==> config.mk <==
export PLATFORM = ihp-sg13g2
export DESIGN_NAME = rcfwl_gclk_clkreq_rsp
export DESIGN_NICKNAME = d
export VERILOG_FILES = /design/src/rtl/rcfwl_gclk_pkg.sv /design/src/rtl/rcfwl_gclk_dlycnt.sv /design/src/rtl/rcfwl_gclk_clkreq_rsp.sv
export SDC_FILE = /design/constraint.sdc
export NUM_CORES = 1
export LEC_CHECK = 0
export BUFFER_PORTS_ARGS = -buffer_cell sg13g2_buf_2
export CAP_MARGIN = 10
export CORE_AREA = 24 24 87 90
export CTS_CLUSTER_DIAMETER = 30
export DETAILED_ROUTE_END_ITERATION = 10
export DIE_AREA = 0 0 111 114
export REMOVE_ABC_BUFFERS = 1
export SLEW_MARGIN = 30
export SYNTH_ARGS = -nofsm -noshare
export SYNTH_HDL_FRONTEND = slang
export SYNTH_SLANG_ARGS = --single-unit
==> constraint.sdc <==
create_clock -name clk -period 0.9 [get_ports clk]
set_input_delay 0.09 -clock clk [delete_from_list [all_inputs] [get_ports clk]]
set_output_delay 0.09 -clock clk [all_outputs]
set_load 0.05 [all_outputs]
==> src/rtl/rcfwl_gclk_pkg.sv <==
// Shared state encoding and small helpers for the clock-request responder.
package rcfwl_gclk_pkg;

  typedef enum logic [1:0] {
    ST_IDLE = 2'd0,
    ST_WAKE = 2'd1,
    ST_ON   = 2'd2,
    ST_HYST = 2'd3
  } gclk_state_e;

  // Acknowledge is held in both the running and the hysteresis state.
  function automatic logic state_acked(input gclk_state_e s);
    return (s == ST_ON) || (s == ST_HYST);
  endfunction

endpackage

==> src/rtl/rcfwl_gclk_dlycnt.sv <==
// Load / saturating-decrement / zero-detect delay counter shared by WAKE and HYST.
module rcfwl_gclk_dlycnt #(
  parameter int DLY_W = 4
) (
  input  logic             clk,
  input  logic             rst,
  input  logic             load_i,
  input  logic             dec_i,
  input  logic [DLY_W-1:0] load_val_i,
  output logic             zero_o
);

  logic [DLY_W-1:0] cnt_q;
  logic [DLY_W-1:0] cnt_d;

  // Next count: load wins, decrement stops at zero so the counter never wraps.
  always_comb begin
    cnt_d = cnt_q;
    if (load_i) begin
      cnt_d = load_val_i;
    end else if (dec_i && (cnt_q != {DLY_W{1'b0}})) begin
      cnt_d = cnt_q - {{(DLY_W-1){1'b0}}, 1'b1};
    end else begin
      cnt_d = cnt_q;
    end
  end

  // Count register with synchronous reset.
  always_ff @(posedge clk) begin
    if (rst) begin
      cnt_q <= {DLY_W{1'b0}};
    end else begin
      cnt_q <= cnt_d;
    end
  end

  assign zero_o = (cnt_q == {DLY_W{1'b0}});

endmodule

==> src/rtl/rcfwl_gclk_clkreq_rsp.sv <==
// Responder side of the four-phase clkreq/clkack handshake with ungate and
// hysteresis delays, clock-enable output and a sticky protocol-error flag.
module rcfwl_gclk_clkreq_rsp
  import rcfwl_gclk_pkg::*;
#(
  parameter int DLY_W     = 4,
  parameter bit FORCE_ACK = 1'b0
) (
  input  logic             clk,
  input  logic             rst,
  input  logic             clkreq,
  input  logic [DLY_W-1:0] cfg_on_dly,
  input  logic [DLY_W-1:0] cfg_off_dly,
  input  logic             cfg_force_on,
  input  logic             err_clr,
  output logic             clkack,
  output logic             clk_en,
  output logic [1:0]       state,
  output logic             proto_err
);

  gclk_state_e      state_q;
  gclk_state_e      state_d;
  logic             clkack_q;
  logic             clkack_d;
  logic             clk_en_q;
  logic             clk_en_d;
  logic             proto_err_q;
  logic             proto_err_d;
  logic             cnt_load_s;
  logic             cnt_dec_s;
  logic [DLY_W-1:0] cnt_val_s;
  logic             cnt_zero_s;
  logic             err_set_s;

  rcfwl_gclk_dlycnt #(
    .DLY_W(DLY_W)
  ) u_dlycnt (
    .clk       (clk),
    .rst       (rst),
    .load_i    (cnt_load_s),
    .dec_i     (cnt_dec_s),
    .load_val_i(cnt_val_s),
    .zero_o    (cnt_zero_s)
  );

  // Next-state logic; config is only captured on the counter load cycle.
  always_comb begin
    state_d    = state_q;
    cnt_load_s = 1'b0;
    cnt_dec_s  = 1'b0;
    cnt_val_s  = cfg_on_dly;
    err_set_s  = 1'b0;
    case (state_q)
      ST_IDLE: begin
        if (clkreq) begin
          state_d    = ST_WAKE;
          cnt_load_s = 1'b1;
          cnt_val_s  = cfg_on_dly;
        end else begin
          state_d = ST_IDLE;
        end
      end
      ST_WAKE: begin
        // Requester withdrew before being acknowledged: flag it, keep waking.
        err_set_s = ~clkreq;
        if (cnt_zero_s) begin
          state_d = ST_ON;
        end else begin
          cnt_dec_s = 1'b1;
          state_d   = ST_WAKE;
        end
      end
      ST_ON: begin
        if (!clkreq) begin
          state_d    = ST_HYST;
          cnt_load_s = 1'b1;
          cnt_val_s  = cfg_off_dly;
        end else begin
          state_d = ST_ON;
        end
      end
      ST_HYST: begin
        // Re-request before ack dropped: flag it, still finish gating.
        err_set_s = clkreq;
        if (cnt_zero_s) begin
          state_d = ST_IDLE;
        end else begin
          cnt_dec_s = 1'b1;
          state_d   = ST_HYST;
        end
      end
      default: begin
        state_d = ST_IDLE;
      end
    endcase
  end

  // Output next values derived from the next state so outputs are registered.
  always_comb begin
    clkack_d = state_acked(state_d) | (FORCE_ACK & cfg_force_on);
    clk_en_d = (state_d != ST_IDLE) | cfg_force_on;
    if (err_set_s) begin
      proto_err_d = 1'b1;
    end else if (err_clr) begin
      proto_err_d = 1'b0;
    end else begin
      proto_err_d = proto_err_q;
    end
  end

  // State and output registers with synchronous reset.
  always_ff @(posedge clk) begin
    if (rst) begin
      state_q     <= ST_IDLE;
      clkack_q    <= 1'b0;
      clk_en_q    <= 1'b0;
      proto_err_q <= 1'b0;
    end else begin
      state_q     <= state_d;
      clkack_q    <= clkack_d;
      clk_en_q    <= clk_en_d;
      proto_err_q <= proto_err_d;
    end
  end

  assign clkack    = clkack_q;
  assign clk_en    = clk_en_q;
  assign state     = state_q;
  assign proto_err = proto_err_q;

endmodule

## Word-level counts from Yosys, hierarchy flattened

Index checks and enable logic that the tools add are counted.

| operators by class | value |
|---|---|
| add/subtract/negate cells | 1 |
| multipliers | 0 |
| div/mod/pow operators | 0 |
| order comparisons | 0 |
| equal/unequal tests | 5 |
| shifts and indexed selects | 0 |
| mux-type cells | 17 |
| bitwise logic cells | 2 |
| reductions and logical operators | 9 |

Operators with widths:

| operator | number |
|---|---|
| 4-bit 2-to-1 mux | 4 |
| 2-bit equality test, second input constant | 4 |
| 1-bit 2-to-1 mux | 8 |
| 2-bit case mux with 4 select lines | 1 |
| 2-bit nonzero test | 3 |
| 4-bit zero test | 1 |
| 2-bit 2-to-1 mux | 2 |
| 1-bit case mux with 2 select lines | 2 |
| 4-bit nonzero test | 1 |
| 4-bit by 1-bit subtractor with 4-bit output, second input constant | 1 |
| 2-bit by 1-bit equality test with 1-bit output, second input constant | 1 |
| 2-bit zero test | 1 |
| 2-bit OR reduction | 1 |
| 1-bit logical AND | 1 |
| 1-bit logical OR | 1 |
| 1-bit NOT | 1 |
| 1-bit bitwise OR | 1 |

| word-level totals | value |
|---|---|
| register bits after elaboration | 9 |
| latch bits | 0 |
| memory bits (writable) | 0 |
| ROM bits | 0 |
| output and inout port bits | 5 |
| word-level logic and storage cells | 39 |
| memories | 0 |

## Logic depth before layout (Yosys ltp)

Gate-level depths: netlist (run 1).

| logic depth | value |
|---|---|
| depth after elaboration | 6 |
| depth in mapped cells | 5 |
| depth with buffers taken out | 5 |

## Cells and area by module

A second synthesis (run 1) with hierarchy kept.

| unflattened totals | value |
|---|---|
| cells, all modules | 55 |
| area, all modules | 885.4 µm² |

By module, submodules not included:

| module | times used | cells each | area an instance (µm²) | seq. area each (µm²) |
|---|---|---|---|---|
| rcfwl_gclk_dlycnt | 1 | 29 | 446.3 | 196.0 |
| rcfwl_gclk_clkreq_rsp | 1 | 26 | 439.0 | 196.0 |

## Worst setup path after synthesis (run 1)

Ideal clock, no wire load.

| timing | value |
|---|---|
| path kind | reg-to-reg |
| start | register state_q[1] (netlist: state[1]) |
| end | register u_dlycnt.cnt_q[2] |
| arrival time | 911 ps |
| required time | 766 ps |
| path slack | -145 ps |
| stages on the path, launching flop included | 6 |
| period minus slack after synthesis | 1,045 ps |
| cells stage by stage | dfrbpq_1 -> xnor2_1 -> nor2_1 -> nand3b_1 -> a21oi_2 -> nor4_2 |

| on the way | value |
|---|---|
| word-level cells in the longest chain between the ends | 5 |
| elaborated cells between the ends (all ways) | 11 |
| classes of those cells | 3 x eq/ne; 4 x mux; 4 x reduce/logical |

RTL lines:

| what | line | source |
|---|---|---|
| from (decl) | rcfwl_gclk_clkreq_rsp.sv:22 | `gclk_state_e state_q;` |
| from (signal assigned) | rcfwl_gclk_clkreq_rsp.sv:120 | `state_q <= state_d;` |
| 2-bit equality test or 2-bit by 1-bit equality test with 1-bit output (tied branches) | rcfwl_gclk_clkreq_rsp.sv:54 | `case (state_q)` |
| 2-bit OR reduction (no line) | -- |  |
| 1-bit 2-to-1 mux | -- |  |
| 1-bit logical AND | rcfwl_gclk_dlycnt.sv:21 | `end else if (dec_i && (cnt_q != {DLY_W{1'b0}})) begin` |
| 2-bit nonzero test (no line) | -- |  |
| to (signal assigned) | rcfwl_gclk_dlycnt.sv:31 | `cnt_q <= {DLY_W{1'b0}};` |
| to (signal assigned) | rcfwl_gclk_dlycnt.sv:33 | `cnt_q <= cnt_d;` |
| to (decl) | rcfwl_gclk_dlycnt.sv:13 | `logic [DLY_W-1:0] cnt_q;` |

Parallel ways exist; a longest one is shown, timed or not.
A chain may end at the register's enable or synchronous reset.

## Worst setup path after layout (run 1)

Ends and elaborated chain as after synthesis.

==> results of run 1 <==
[registers in the layout (all words and copies together), names as in the netlist]
signal,cells
clk_en,1
proto_err,1
state,2
u_dlycnt.cnt_q,4
[power groups by stage]
stage | Sequential [mW] | Clock, mW | Combinational [mW]
detailed placement | 0.697 | 0 | 0.639
finish | 0.700 | 0.141 | 0.670
floorplan | 0.812 | 0 | 0.317
global placement | 0.695 | 0 | 0.626
global route | 0.710 | 0.165 | 0.735
CTS | 0.689 | 0.147 | 0.640
[metrics by stage]
| stage | total power, mW | std cells | hold WS [ns] | TNS, ns | setup slack [ns] |
|---|---|---|---|---|---|
| after global placement | 1.321 | 89 | 0.2705 | 0 | 0.05052 |
| after detailed placement | 1.336 | 89 | 0.2805 | 0 | 0.01727 |
| after global routing | 1.609 | 94 | 0.1193 | -0.08232 | -0.04445 |
| after CTS | 1.476 | 92 | 0.1143 | 0 | 0.004094 |
| after floorplan | 1.129 | 64 | 0.1427 | -1.481 | -0.3192 |
| final | 1.511 | 94 | 0.1186 | 0 | 0.02080 |
[how the worst max path moves through the flow]
stage / to / startpoint / slack, ns
floorplan: u_dlycnt.cnt_q[2]$_SDFFE_PP0P_ / state[1]$_SDFF_PP0_ / -0.32
global placement: u_dlycnt.cnt_q[2]$_SDFFE_PP0P_ / state[1]$_SDFF_PP0_ / 0.05
detailed placement: u_dlycnt.cnt_q[2]$_SDFFE_PP0P_ / state[1]$_SDFF_PP0_ / 0.02
CTS: u_dlycnt.cnt_q[2]$_SDFFE_PP0P_ / state[1]$_SDFF_PP0_ / 0.004
global route: u_dlycnt.cnt_q[2]$_SDFFE_PP0P_ / state[1]$_SDFF_PP0_ / -0.04
finish: u_dlycnt.cnt_q[2]$_SDFFE_PP0P_ / state[1]$_SDFF_PP0_ / 0.02
[kinds of logic after synthesis]
logic type | count (synthesis) | synth area share (%)
AND/OR/NAND/NOR | 24 | 27.13
XOR/XNOR | 2 | 3.313
AO/OA/AOI/OAI | 14 | 17.17
flip-flops | 8 | 44.73
other | 1 | 0.8283
buffers and inverters | 10 | 6.833
[metal layers]
metal,share of wire [%],vias up,global-route usage [%],routed length (microns)
Metal3,45,12,3.154,833
Metal4,3.5,0,0,66
Metal2,52,209,6.132,971
Metal1,-,267,-,-
Metal5,0,-,0,0
[worst register-to-register path: cells and delay by family (launching register included)]
family | cells | stage delay [ns]
DFF | 1 | 0.21
and+or+nand+nor | 2 | 0.20
AOI/OAI and AO/OA | 1 | 0.19
xor gates and xnor gates | 1 | 0.15
[area by class of cell]
class                           instances  area share [%]
Inverter                                8           3.828
Sequential cell                         8           33.54
Clock buffer                            3           2.297
Timing Repair Buffer                   27           19.91
Tie cell                                8           4.900
Multi-Input combinational cell         40           35.53
[synth_stat cells (2+ instances only)]
master / n
sg13g2_inv_1: 8
sg13g2_or2_1: 3
sg13g2_nor3_1: 4
sg13g2_a22oi_1: 4
sg13g2_nor2b_1: 3
sg13g2_nand3b_1: 2
sg13g2_dfrbpq_1: 8
sg13g2_nor2_1: 8
sg13g2_a21oi_1: 6
sg13g2_xnor2_1: 2
sg13g2_nor4_2: 2
[timing repair]
item | CTS | global route
pin swaps | 1 | 3
setup buffers | 0 | 2
setup endpoints to repair | 1 | 3
gates resized for setup | 0 | 7
cloned | 0 | 0
==> results, run 1 <==
- Clock-pin slew was measured on the worst setup and hold paths at approximately 0.05 ns.
- The number of antenna violations at the first check in global routing is 0.
- The tree is rooted in a sg13g2_buf_2.
- The highest achievable clock rate is around 1100 MHz.
- The worst hold path endpoint is clk_en$_SDFF_PP0_.
- The well tap count is 0.
- The placed standard-cell area is roughly 0.0011 sq mm.
- The antenna diode count is 0.
- The worst slew margin relative to its limit is 93.22%.
- Internal power comes to between 1 and 1.5 mW.
- Max-cap violations in this run came to 0.
- CTS built an H-tree with a depth of 1.
- The count of different cell masters after synthesis is 20.
- The all-layer global routing usage is about 2.2%.
- Ranked by total cell area, the synthesized netlist is headed by sg13g2_dfrbpq_1, sg13g2_nor2_1, sg13g2_a21oi_1, sg13g2_inv_1, sg13g2_nor4_2.
- The sink count of the clock tree is 8.
- The sequential group share of total power is around 46%.
- The register-to-register path setup slack is approximately 0.021 ns.
- The detail route stage leaves a number of antenna-violating nets equal to 0.
- The number of cells on the worst reg-to-reg path is 4.
- The number of global-route vias before repair is just over 500.
- The startpoint of the most critical hold path is cfg_force_on.
- Setup repair after global routing could not meet its margin everywhere.
- The routed layout has a little under 500 vias.
- The area occupied by multi-input gates is around 420 sq um.
- In this run, post-CTS hold repair placed 0 buffers.
- The worst setup path is captured at a flop.
- The post-synthesis register bit count is 8.
- Counting along the longest clock path gives a buffer depth of 2.
- The number of failing setup endpoints in the final timing report is 0.
- The critical register-to-register path startpoint is state[1]$_SDFF_PP0_.
- Subtracting the final worst setup slack from the clock period gives a little under 0.9 ns.
- Broken down by cell family, the worst path's largest delay share belongs to flip-flops.
- Traced cell by cell, the critical path runs through xnor2_1, a21o_2, nor2b_1, nor4_2.
- The HPWL after detailed placement is approximately 1600 microns.
- Combinational cells account for 44.3% of the total power.
- Of the cells placed in the final design, the portion with a size suffix greater than 1 is approximately a third.
- The fraction of power spent switching nets is between 30% and 40%.
- The synthesized design spends more area on one cell type than any other, namely sg13g2_dfrbpq_1.
- The critical path is of the flop to flop type.
- Per report_power, the clock group accounts for about a tenth of the total.
- The die boundary height is approximately 110 microns.
- The critical path contains buffers and inverters numbering 0 combined.
- The final hold violation count is 0.
- At the pin with the least slew margin, the transition time is 0.1701 ns.
- The analysis attributes to net switching a power of 0.5081 mW.
- Across the routed clock network, the largest skew measured is around 0.0011 ns.
- The combined flip-flop and latch cell area is roughly 400 sq um.
- The delay of the slowest cell on the worst path is 0.21 ns.
- The number of buffers created by CTS is 3.
- The total of buffers placed on input and output ports is 17.
- For this run, the share of the core covered by cells in the final layout is 31.15%.
- The post-route clock period utilization is a little over nine tenths.
- In this run the critical register-to-register path is captured at u_dlycnt.cnt_q[2]$_SDFFE_PP0P_.
- Once the floorplan was initialized, standard cells occupied 23.04% of the core.
- The maximum number of pins on one net before global-route repair is 9.
- The flow ran to the end, and the final reports show no timing, DRC or antenna violations.
- The horizontal die dimension is 111 microns.
- The final-layout fill cell count is 258.
- The power density over the cells is about 1300 mW/mm^2.
- 18 I/O pins were placed.
- The total detailed-routing wirelength is 1871 microns.
- In the routed design, unresolved DRC markers number 0.
- The average footprint of a synthesized cell is 14.85 sq um.
- The largest driver fanout on the critical path is 6.
- The floorplan step defined a die boundary enclosing between 0.01 and 0.015 sq mm.
- TritonCTS built the clock tree.
- The cell count along the critical path is 4.
- The count of warnings emitted by yosys is 1.
- The data required time at the worst endpoint is roughly 0.9 ns.
- Of the post-synthesis cell area, the dominant cell type holds roughly 45%.
- The first TritonRoute pass finished after 4 iterations.
- Dividing the detail-routed wire length by the instance count gives 19.90 microns.
- The sort of element at the start of the critical path is a flop.
- The post-synthesis cell count is 59.
- The most frequent standard cell in the layout excluding fill and tap cells is sg13g2_buf_2.
- The final estimated routing congestion in global placement is around 0.52.
- The vias per cell is ~5.2.
- IR analysis of the VDD net gives a maximum drop of 0.007849 V.
- The number of max-fanout violations in the final report was 0.
- The number of rows in the core area is 16.
- The combined area of all synthesized cells is 876.4 sq um.
- The worst hold path passes through 3 cells.
- The later-pin clock latency in the skew report is 0.15 ns.
- The first routing iteration left 40 violations.
- The slowest cell on the critical path is sg13g2_dfrbpq_2.
- The arrival time at the worst endpoint is approximately 0.90 ns.
- The min-delay analysis places its worst path in the category input pin to flop.
- The cell leakage power is between 150 and 200 nW.
- For this run, the register share of the synthesized area comes to 44.73%.
- The most used flip-flop cell after synthesis is sg13g2_dfrbpq_1.
- The count of nets after finishing is 109.
- In the layout the commonest cells are sg13g2_buf_2, sg13g2_tiehi, sg13g2_buf_1.
- The first global-routing pass estimated approximately 3000 microns of wire.
- The area of the core is about 0.0038 sq mm.
- After global routing the overflow that remains totals 0.
- The number of pins exceeding their max-slew limit in the final report was 0.
- The area added between synthesis and finish is 35.20%.
- After routing the design area is 0.001185 sq mm.
Power figures use the tool's default switching activity.
==> run 2, diff against run 1 <==
--- a/config.mk
+++ b/config.mk
@@ -11,6 +11,7 @@
 export CTS_CLUSTER_DIAMETER = 30
 export DETAILED_ROUTE_END_ITERATION = 10
 export DIE_AREA = 0 0 111 114
+export GPL_TIMING_DRIVEN = 0
 export REMOVE_ABC_BUFFERS = 1
 export SLEW_MARGIN = 30
 export SYNTH_ARGS = -nofsm -noshare
==> results, run 2 (synthesis results as in run 1) <==
- The worst slew margin relative to its limit is 93.14% (about the same).
- The post-route clock period utilization was 97.99% (+0.30 points).
- The die footprint is 0.01265 sq mm (unchanged).
- The final estimated routing congestion in global placement was 0.5319 (+2.9%).
- The total via count after detailed routing is 497 (+1.8%).
- The largest driver fanout on the critical path is 6 (unchanged).
- The register-to-register path setup slack is 0.02 ns (about the same).
- The switching power of the nets is 0.5518 mW (+8.6%).
- u_dlycnt.cnt_q holds more flip-flops than any other register.
- The worst-case setup slack after placement came to -0.2379 ns (-0.2551 ns).
- The critical path goes through xnor2_1, a21o_2, nor2b_2, nor4_2.
- The final critical delay including setup and external delays is 0.8819 ns (+0.002690 ns).
- The first-pass GRT wire length came to 3117 microns (+4.1%).
- The critical path start-end classification is flop to flop.
- The die boundary height was 114 microns (unchanged).
- The number of failing setup endpoints in the final timing report is 0 (unchanged).
- The data required time at the worst endpoint is 0.92 ns (about the same).
- The detailed-route DRC error count was 0 (unchanged).
- The number of flip-flops under the largest register name is 4 (unchanged).
- The count of H-tree levels built during CTS is 1 (unchanged).
- Setup repair after global routing could not meet its margin everywhere.
- The sink count of the clock tree was 8 (unchanged).
- The initial detailed-routing violation count came to 61 (+53%).
- The total of buffers placed on input and output ports is 17 (unchanged).
- The fraction of power consumed by combinational cells came to 46.2% (+1.9 points).
- The number of global-route vias before repair is 463 (-10%).
- The fraction of power spent switching nets is 34.56% (+0.93 points).
- The vias per cell is 5.287 (+1.8%).
- The internal power summed over all cells is 1.044 mW (+4.2%).
- The placed standard-cell area was 0.001080 sq mm (-4.0%).
- The final-layout worst hold slack came to 0.09550 ns (-0.02313 ns).
- TritonCTS built the clock tree.
- The maximum clock insertion buffer count is 2 (unchanged).
- The register clock-pin slew on the reported worst setup and hold paths is 0.05 ns (about the same).
- The number of max-fanout violations in the final report was 0 (unchanged).
- The count of nets after finishing is 109 (unchanged).
- The well tap count is 0 (unchanged).
- The cell leakage power is 165.0 nW (-1.6%).
- The starting density of the core is 23.04% (unchanged).
- The number of buffers created by CTS came to 3 (unchanged).
- The largest voltage drop on the vdd net came to 0.006606 V (-16%).
- The total detailed-routing wirelength is 2076 microns (+11%).
- The sequential group share of total power is 44.8% (-1.5 points).
- The antenna diode count came to 0 (unchanged).
- The slowest stage of the critical path belongs to the cell sg13g2_dfrbpq_2.
- The number of hold buffers added after cts was 0 (unchanged).
- The post-DP HPWL is 1549 microns (-4.0%).
- The number of pins exceeding their max-slew limit in the final report was 0 (unchanged).
- The maximum number of pins on one net before global-route repair is 9 (unchanged).
- The transition at the pin with the smallest max-transition slack is 0.1721 ns (+0.001995 ns).
- The worst setup path is captured at a flop.
- The max-cap violation count is 0 (unchanged).
- The delay of the slowest cell on the worst path is 0.21 ns (about the same).
- The sort of element at the start of the critical path is a flop.
- The horizontal die dimension is 111 microns (unchanged).
- The all-layer global routing usage came to 2.334% (+0.12 points).
- The area of the core came to 0.003803 sq mm (unchanged).
- The number of iterations in the first detailed-routing pass was 4 (unchanged).
- The minimum setup slack in the final design is 0.01811 ns (-0.002690 ns).
- The tightest min-delay check is of the input pin to flop type.
- The residual antenna-violating net count after detailed routing is 0 (unchanged).
- The number of antenna violations at the first check in global routing is 0 (unchanged).
- The proportion of power drawn by the clock network came to 9.0% (-0.3 points).
- The power density over the cells came to 1298 mW/mm^2 (+1.8%).
- The root buffer cell chosen for the clock tree is sg13g2_buf_2.
- The total global routing overflow was 0 (unchanged).
- Leaving out fill and tap cells, the most frequent cells in the layout are sg13g2_buf_2, sg13g2_tiehi, sg13g2_inv_1, sg13g2_buf_1, sg13g2_nor2_1.
- The highest achievable clock rate is 1134 MHz (-0.31%).
- Relative to the synthesized area, the layout overhead comes to 40.37%.
- The count of boundary I/O pins is 18 (unchanged).
- The flow ran to the end, and the final reports show no timing, DRC or antenna violations.
- The average wire length per cell after detail routing is 22.09 microns (+11%).
- The library cell used most frequently in the layout, excluding fill and tap cells, is sg13g2_buf_2.
- The arrival time at the worst endpoint is 0.90 ns (about the same).
- The post-route clock skew is 0.0005906 ns (-0.0005398 ns).
- The total non-filler cell area in the finished layout is 0.001230 sq mm (+3.8%).
- The number of rows in the core area is 16 (unchanged).
- The final hold violation count is 0 (unchanged).
- The fraction of final layout cells sized beyond drive strength 1 is 41.49% (+7.4 points).
- The later-pin clock latency in the skew report is 0.15 ns (about the same).
## run 2: repair_timing
action                                 CTS  global route
pin swaps                                3             9
endpoints found under the hold margin    0             0
setup buffers                            3             5
setup endpoints to repair                6             5
resized for setup                        9             9
## run 2: power by group through the flow
stage               clock network, mW  registers [mW]  logic [mW]
global placement                    0           0.730       0.526
CTS                             0.150           0.718       0.638
floorplan                           0           0.812       0.317
finish                          0.143           0.715       0.738
detailed placement                  0           0.708       0.579
global route                    0.171           0.724       0.802
## run 2: area by class of cell
type,count,area [sq um]
clock buffer,3,27.22
fill,264,2573
inverter,8,56.25
multi-input combinational,40,442.7
sequential,8,399.2
tie,8,58.06
timing repair buffer,27,246.8
## run 2: path summary, 6_finish.rpt
path                                        startpoint                             end  depth (start not counted)
worst max-delay path               state[1]$_SDFF_PP0_  u_dlycnt.cnt_q[2]$_SDFFE_PP0P_                          4
worst min-delay path                      cfg_force_on               clk_en$_SDFF_PP0_                          3
worst max register to register     state[1]$_SDFF_PP0_  u_dlycnt.cnt_q[2]$_SDFFE_PP0P_                          4
worst min register to register  proto_err$_SDFFE_PP0P_          proto_err$_SDFFE_PP0P_                          2
## run 2: per-layer routing
metal	vias up	wire length, microns	track usage, %
Metal5	-	0	0
Metal3	14	800	2.984
Metal1	266	-	-
Metal2	217	1162	6.903
Metal4	0	112	0
## run 2: stage by stage
stage	cells	TNS (ns)	power (mW)	util (%)
2_1_floorplan	64	-1.481	1.129	-
3_3_place_gp	81	-0.7010	1.256	28.01
3_5_place_dp	83	-0.9085	1.287	28.39
4_1_cts	89	0	1.505	30.44
5_1_grt	94	-0.1410	1.697	32.35
6_report	94	0	1.596	32.35
## run 2: worst max-delay path: cells and delay by family (launching register included)
family,cells,cell delay [ns]
XOR/XNOR,1,0.13
flip-flops,1,0.21
AO/OA/AOI/OAI,1,0.20
AND/OR/NAND/NOR,2,0.22
==> run 3, diff against run 2 <==
--- a/config.mk
+++ b/config.mk
@@ -12,6 +12,7 @@
 export DETAILED_ROUTE_END_ITERATION = 10
 export DIE_AREA = 0 0 111 114
 export GPL_TIMING_DRIVEN = 0
+export PLACE_DENSITY = 0.44
 export REMOVE_ABC_BUFFERS = 1
 export SLEW_MARGIN = 30
 export SYNTH_ARGS = -nofsm -noshare
==> results, run 3 (synthesis results as in run 1) <==
- The arrival time at the worst endpoint is 0.89 ns (about the same).
- The number of buffers created by CTS is 3 (unchanged).
- The class of the tightest hold or removal check is input pin to flop.
- The worst setup path is captured at a flop.
- The library cell used most frequently in the layout, excluding fill and tap cells, is sg13g2_buf_2.
- The die boundary height was 114 microns (unchanged).
- The largest voltage drop on the vdd net is 0.006907 V (+4.5%).
- The number of iterations in the first detailed-routing pass came to 2 (-2).
- The power density over the cells is 1274 mW/mm^2 (-1.8%).
- The initial detailed-routing violation count is 40 (-34%).
- The placed standard-cell area came to 0.001080 sq mm (unchanged).
- The post-route clock skew is 0.006875 ns (+0.006285 ns).
- The all-layer global routing usage is 2.301% (-0.033 points).
- The starting density of the core was 23.04% (unchanged).
- The maximum clock insertion buffer count is 2 (unchanged).
- The detailed-route DRC error count is 0 (unchanged).
- Setup repair after global routing could not meet its margin everywhere.
- The total design power was 1.574 mW (-1.4%).
- The data required time at the worst endpoint is 0.93 ns (about the same).
- The flow ran to the end, and the final reports show no timing, DRC or antenna violations.
- The number of rows in the core area came to 16 (unchanged).
- The maximum number of pins on one net before global-route repair is 9 (unchanged).
- The number of flip-flops under the largest register name is 4 (unchanged).
- The clock root buffer master is sg13g2_buf_2.
- The final hold violation count is 0 (unchanged).
- TritonCTS built the clock tree.
- The critical path in this run is classified as flop to flop.
- The fraction of final layout cells sized beyond drive strength 1 was 39.58% (-1.9 points).
- The number of hold buffers added after cts is 0 (unchanged).
- The horizontal die dimension is 111 microns (unchanged).
- The antenna diode count came to 0 (unchanged).
- The number of failing setup endpoints in the final timing report came to 0 (unchanged).
- The die footprint was 0.01265 sq mm (unchanged).
- The total via count after detailed routing is 473 (-4.8%).
- The residual antenna-violating net count after detailed routing is 0 (unchanged).
- The count of nets after finishing came to 111 (+1.8%).
- The first-pass GRT wire length is 3088 microns (-0.93%).
- The area of the core is 0.003803 sq mm (unchanged).
- The area added between synthesis and finish is 40.99%.
- The worst setup path is launched from a flop.
- The number of antenna violations at the first check in global routing is 0 (unchanged).
- The largest driver fanout on the critical path is 6 (unchanged).
- The total of buffers placed on input and output ports is 17 (unchanged).
- The post-DP HPWL was 1498 microns (-3.3%).
- The register ranked first by flip-flop count is u_dlycnt.cnt_q.
- In this run the most critical hold path is launched from cfg_force_on.
- The post-route clock period utilization is 96.30% (-1.7 points).
- The number of global-route vias before repair is 498 (+7.6%).
- The average wire length per cell after detail routing is 20.13 microns (-8.9%).
- The vias per cell is 4.927 (-6.8%).
- The aggregate negative setup slack is 0 ns (unchanged).
- The worst slew margin relative to its limit is 93.84% (+0.70 points).
- The count of H-tree levels built during CTS is 1 (unchanged).
- The register clock-pin slew on the reported worst setup and hold paths came to 0.05 ns (about the same).
- The critical register-to-register path startpoint is u_dlycnt.cnt_q[0]$_SDFFE_PP0P_.
- The count of boundary I/O pins is 18 (unchanged).
- The transition at the pin with the smallest max-transition slack came to 0.1545 ns (-0.01758 ns).
- The later-pin clock latency in the skew report is 0.15 ns (about the same).
- The highest achievable clock rate is 1154 MHz (+1.8%).
- The max-cap violation count is 0 (unchanged).
- The number of max-fanout violations in the final report is 0 (unchanged).
- The total non-filler cell area in the finished layout is 0.001236 sq mm (+0.44%).
- The library cells used most frequently in the layout, excluding fill and tap cells, are sg13g2_buf_2, sg13g2_buf_1, sg13g2_tiehi.
- The total detailed-routing wirelength is 1932 microns (-6.9%).
- The well tap count is 0 (unchanged).
- The sink count of the clock tree came to 8 (unchanged).
- The final critical delay including setup and external delays is 0.8667 ns (-0.01523 ns).
- The total global routing overflow was 0 (unchanged).
- The cell leakage power was 163.8 nW (-0.74%).
- The first element of the critical path is u_dlycnt.cnt_q[0]$_SDFFE_PP0P_.
- The number of pins exceeding their max-slew limit in the final report came to 0 (unchanged).
- The final estimated routing congestion in global placement is 0.4948 (-7.0%).
run 3: changes by cell type in the layout (fill, tap and decap cells not counted):
cell,change
sg13g2_nor2b_1,+1
sg13g2_buf_1,+2
sg13g2_nor2_1,+1
sg13g2_a21oi_1,-1
sg13g2_nor2b_2,-1
sg13g2_inv_4,+1
sg13g2_nor2_2,-1
sg13g2_a21oi_2,+1
sg13g2_inv_8,-1
run 3: metal layers:
metal / part of all wire [%] / routed length, microns / vias up / GRT usage (%)
Metal5: 0 / 0 / - / 0
Metal4: 0.10 / 2 / 0 / 0
Metal3: 51 / 989 / 2 / 4.263
Metal2: 49 / 940 / 200 / 5.013
Metal1: - / - / 271 / -
run 3: where the power goes:
| group | internal (mW) | switching [mW] |
|---|---|---|
| Combinational | 0.328 | 0.396 |
| Sequential | 0.648 | 0.0601 |
| Clock | 0.0659 | 0.0764 |
run 3: worst paths after layout:
| kind | endpoint | slack, ns | depth (start not counted) |
|---|---|---|---|
| setup reg to reg | u_dlycnt.cnt_q[2]$_SDFFE_PP0P_ | 0.03 | 5 |
| setup / recovery | u_dlycnt.cnt_q[2]$_SDFFE_PP0P_ | 0.03 | 5 |
| hold reg to reg | u_dlycnt.cnt_q[1]$_SDFFE_PP0P_ | 0.33 | 2 |
| hold / removal | clk_en$_SDFF_PP0_ | 0.12 | 3 |
run 3: stage by stage:
| stage | std cells | util [%] | hold slack [ns] | worst slack, ns |
|---|---|---|---|---|
| final | 96 | 32.49 | 0.1230 | 0.03333 |
| after global routing | 96 | 32.49 | 0.1197 | -0.04937 |
| after global placement | 81 | 28.01 | 0.2845 | -0.2270 |
| after floorplan | 64 | - | 0.1427 | -0.3192 |
| after CTS | 90 | 30.58 | 0.1203 | 0.0003949 |
| after detailed placement | 83 | 28.39 | 0.2820 | -0.2303 |
run 3: area by class of cell:
class | instances | area, sq um
clock buffers | 3 | 27.22
multi-input cells | 40 | 440.9
flip-flops and latches | 8 | 399.2
tie cells | 8 | 58.06
fillers | 267 | 2567
inverters | 8 | 48.99
repair buffers | 29 | 261.3
run 3: what timing repair did:
item                                    4_1_cts  5_1_grt
setup buffers                                 4        6
resized for setup                             7        8
pin swaps                                     3        5
endpoints found under the setup margin        6        6
run 3: worst max-delay path, stage by stage, from the launching register on:
cell             delay, ns
sg13g2_dfrbpq_2       0.21
sg13g2_or2_1          0.11
sg13g2_nor4_2         0.11
sg13g2_a21o_2         0.15
sg13g2_a21oi_2        0.04
sg13g2_nor4_2         0.12
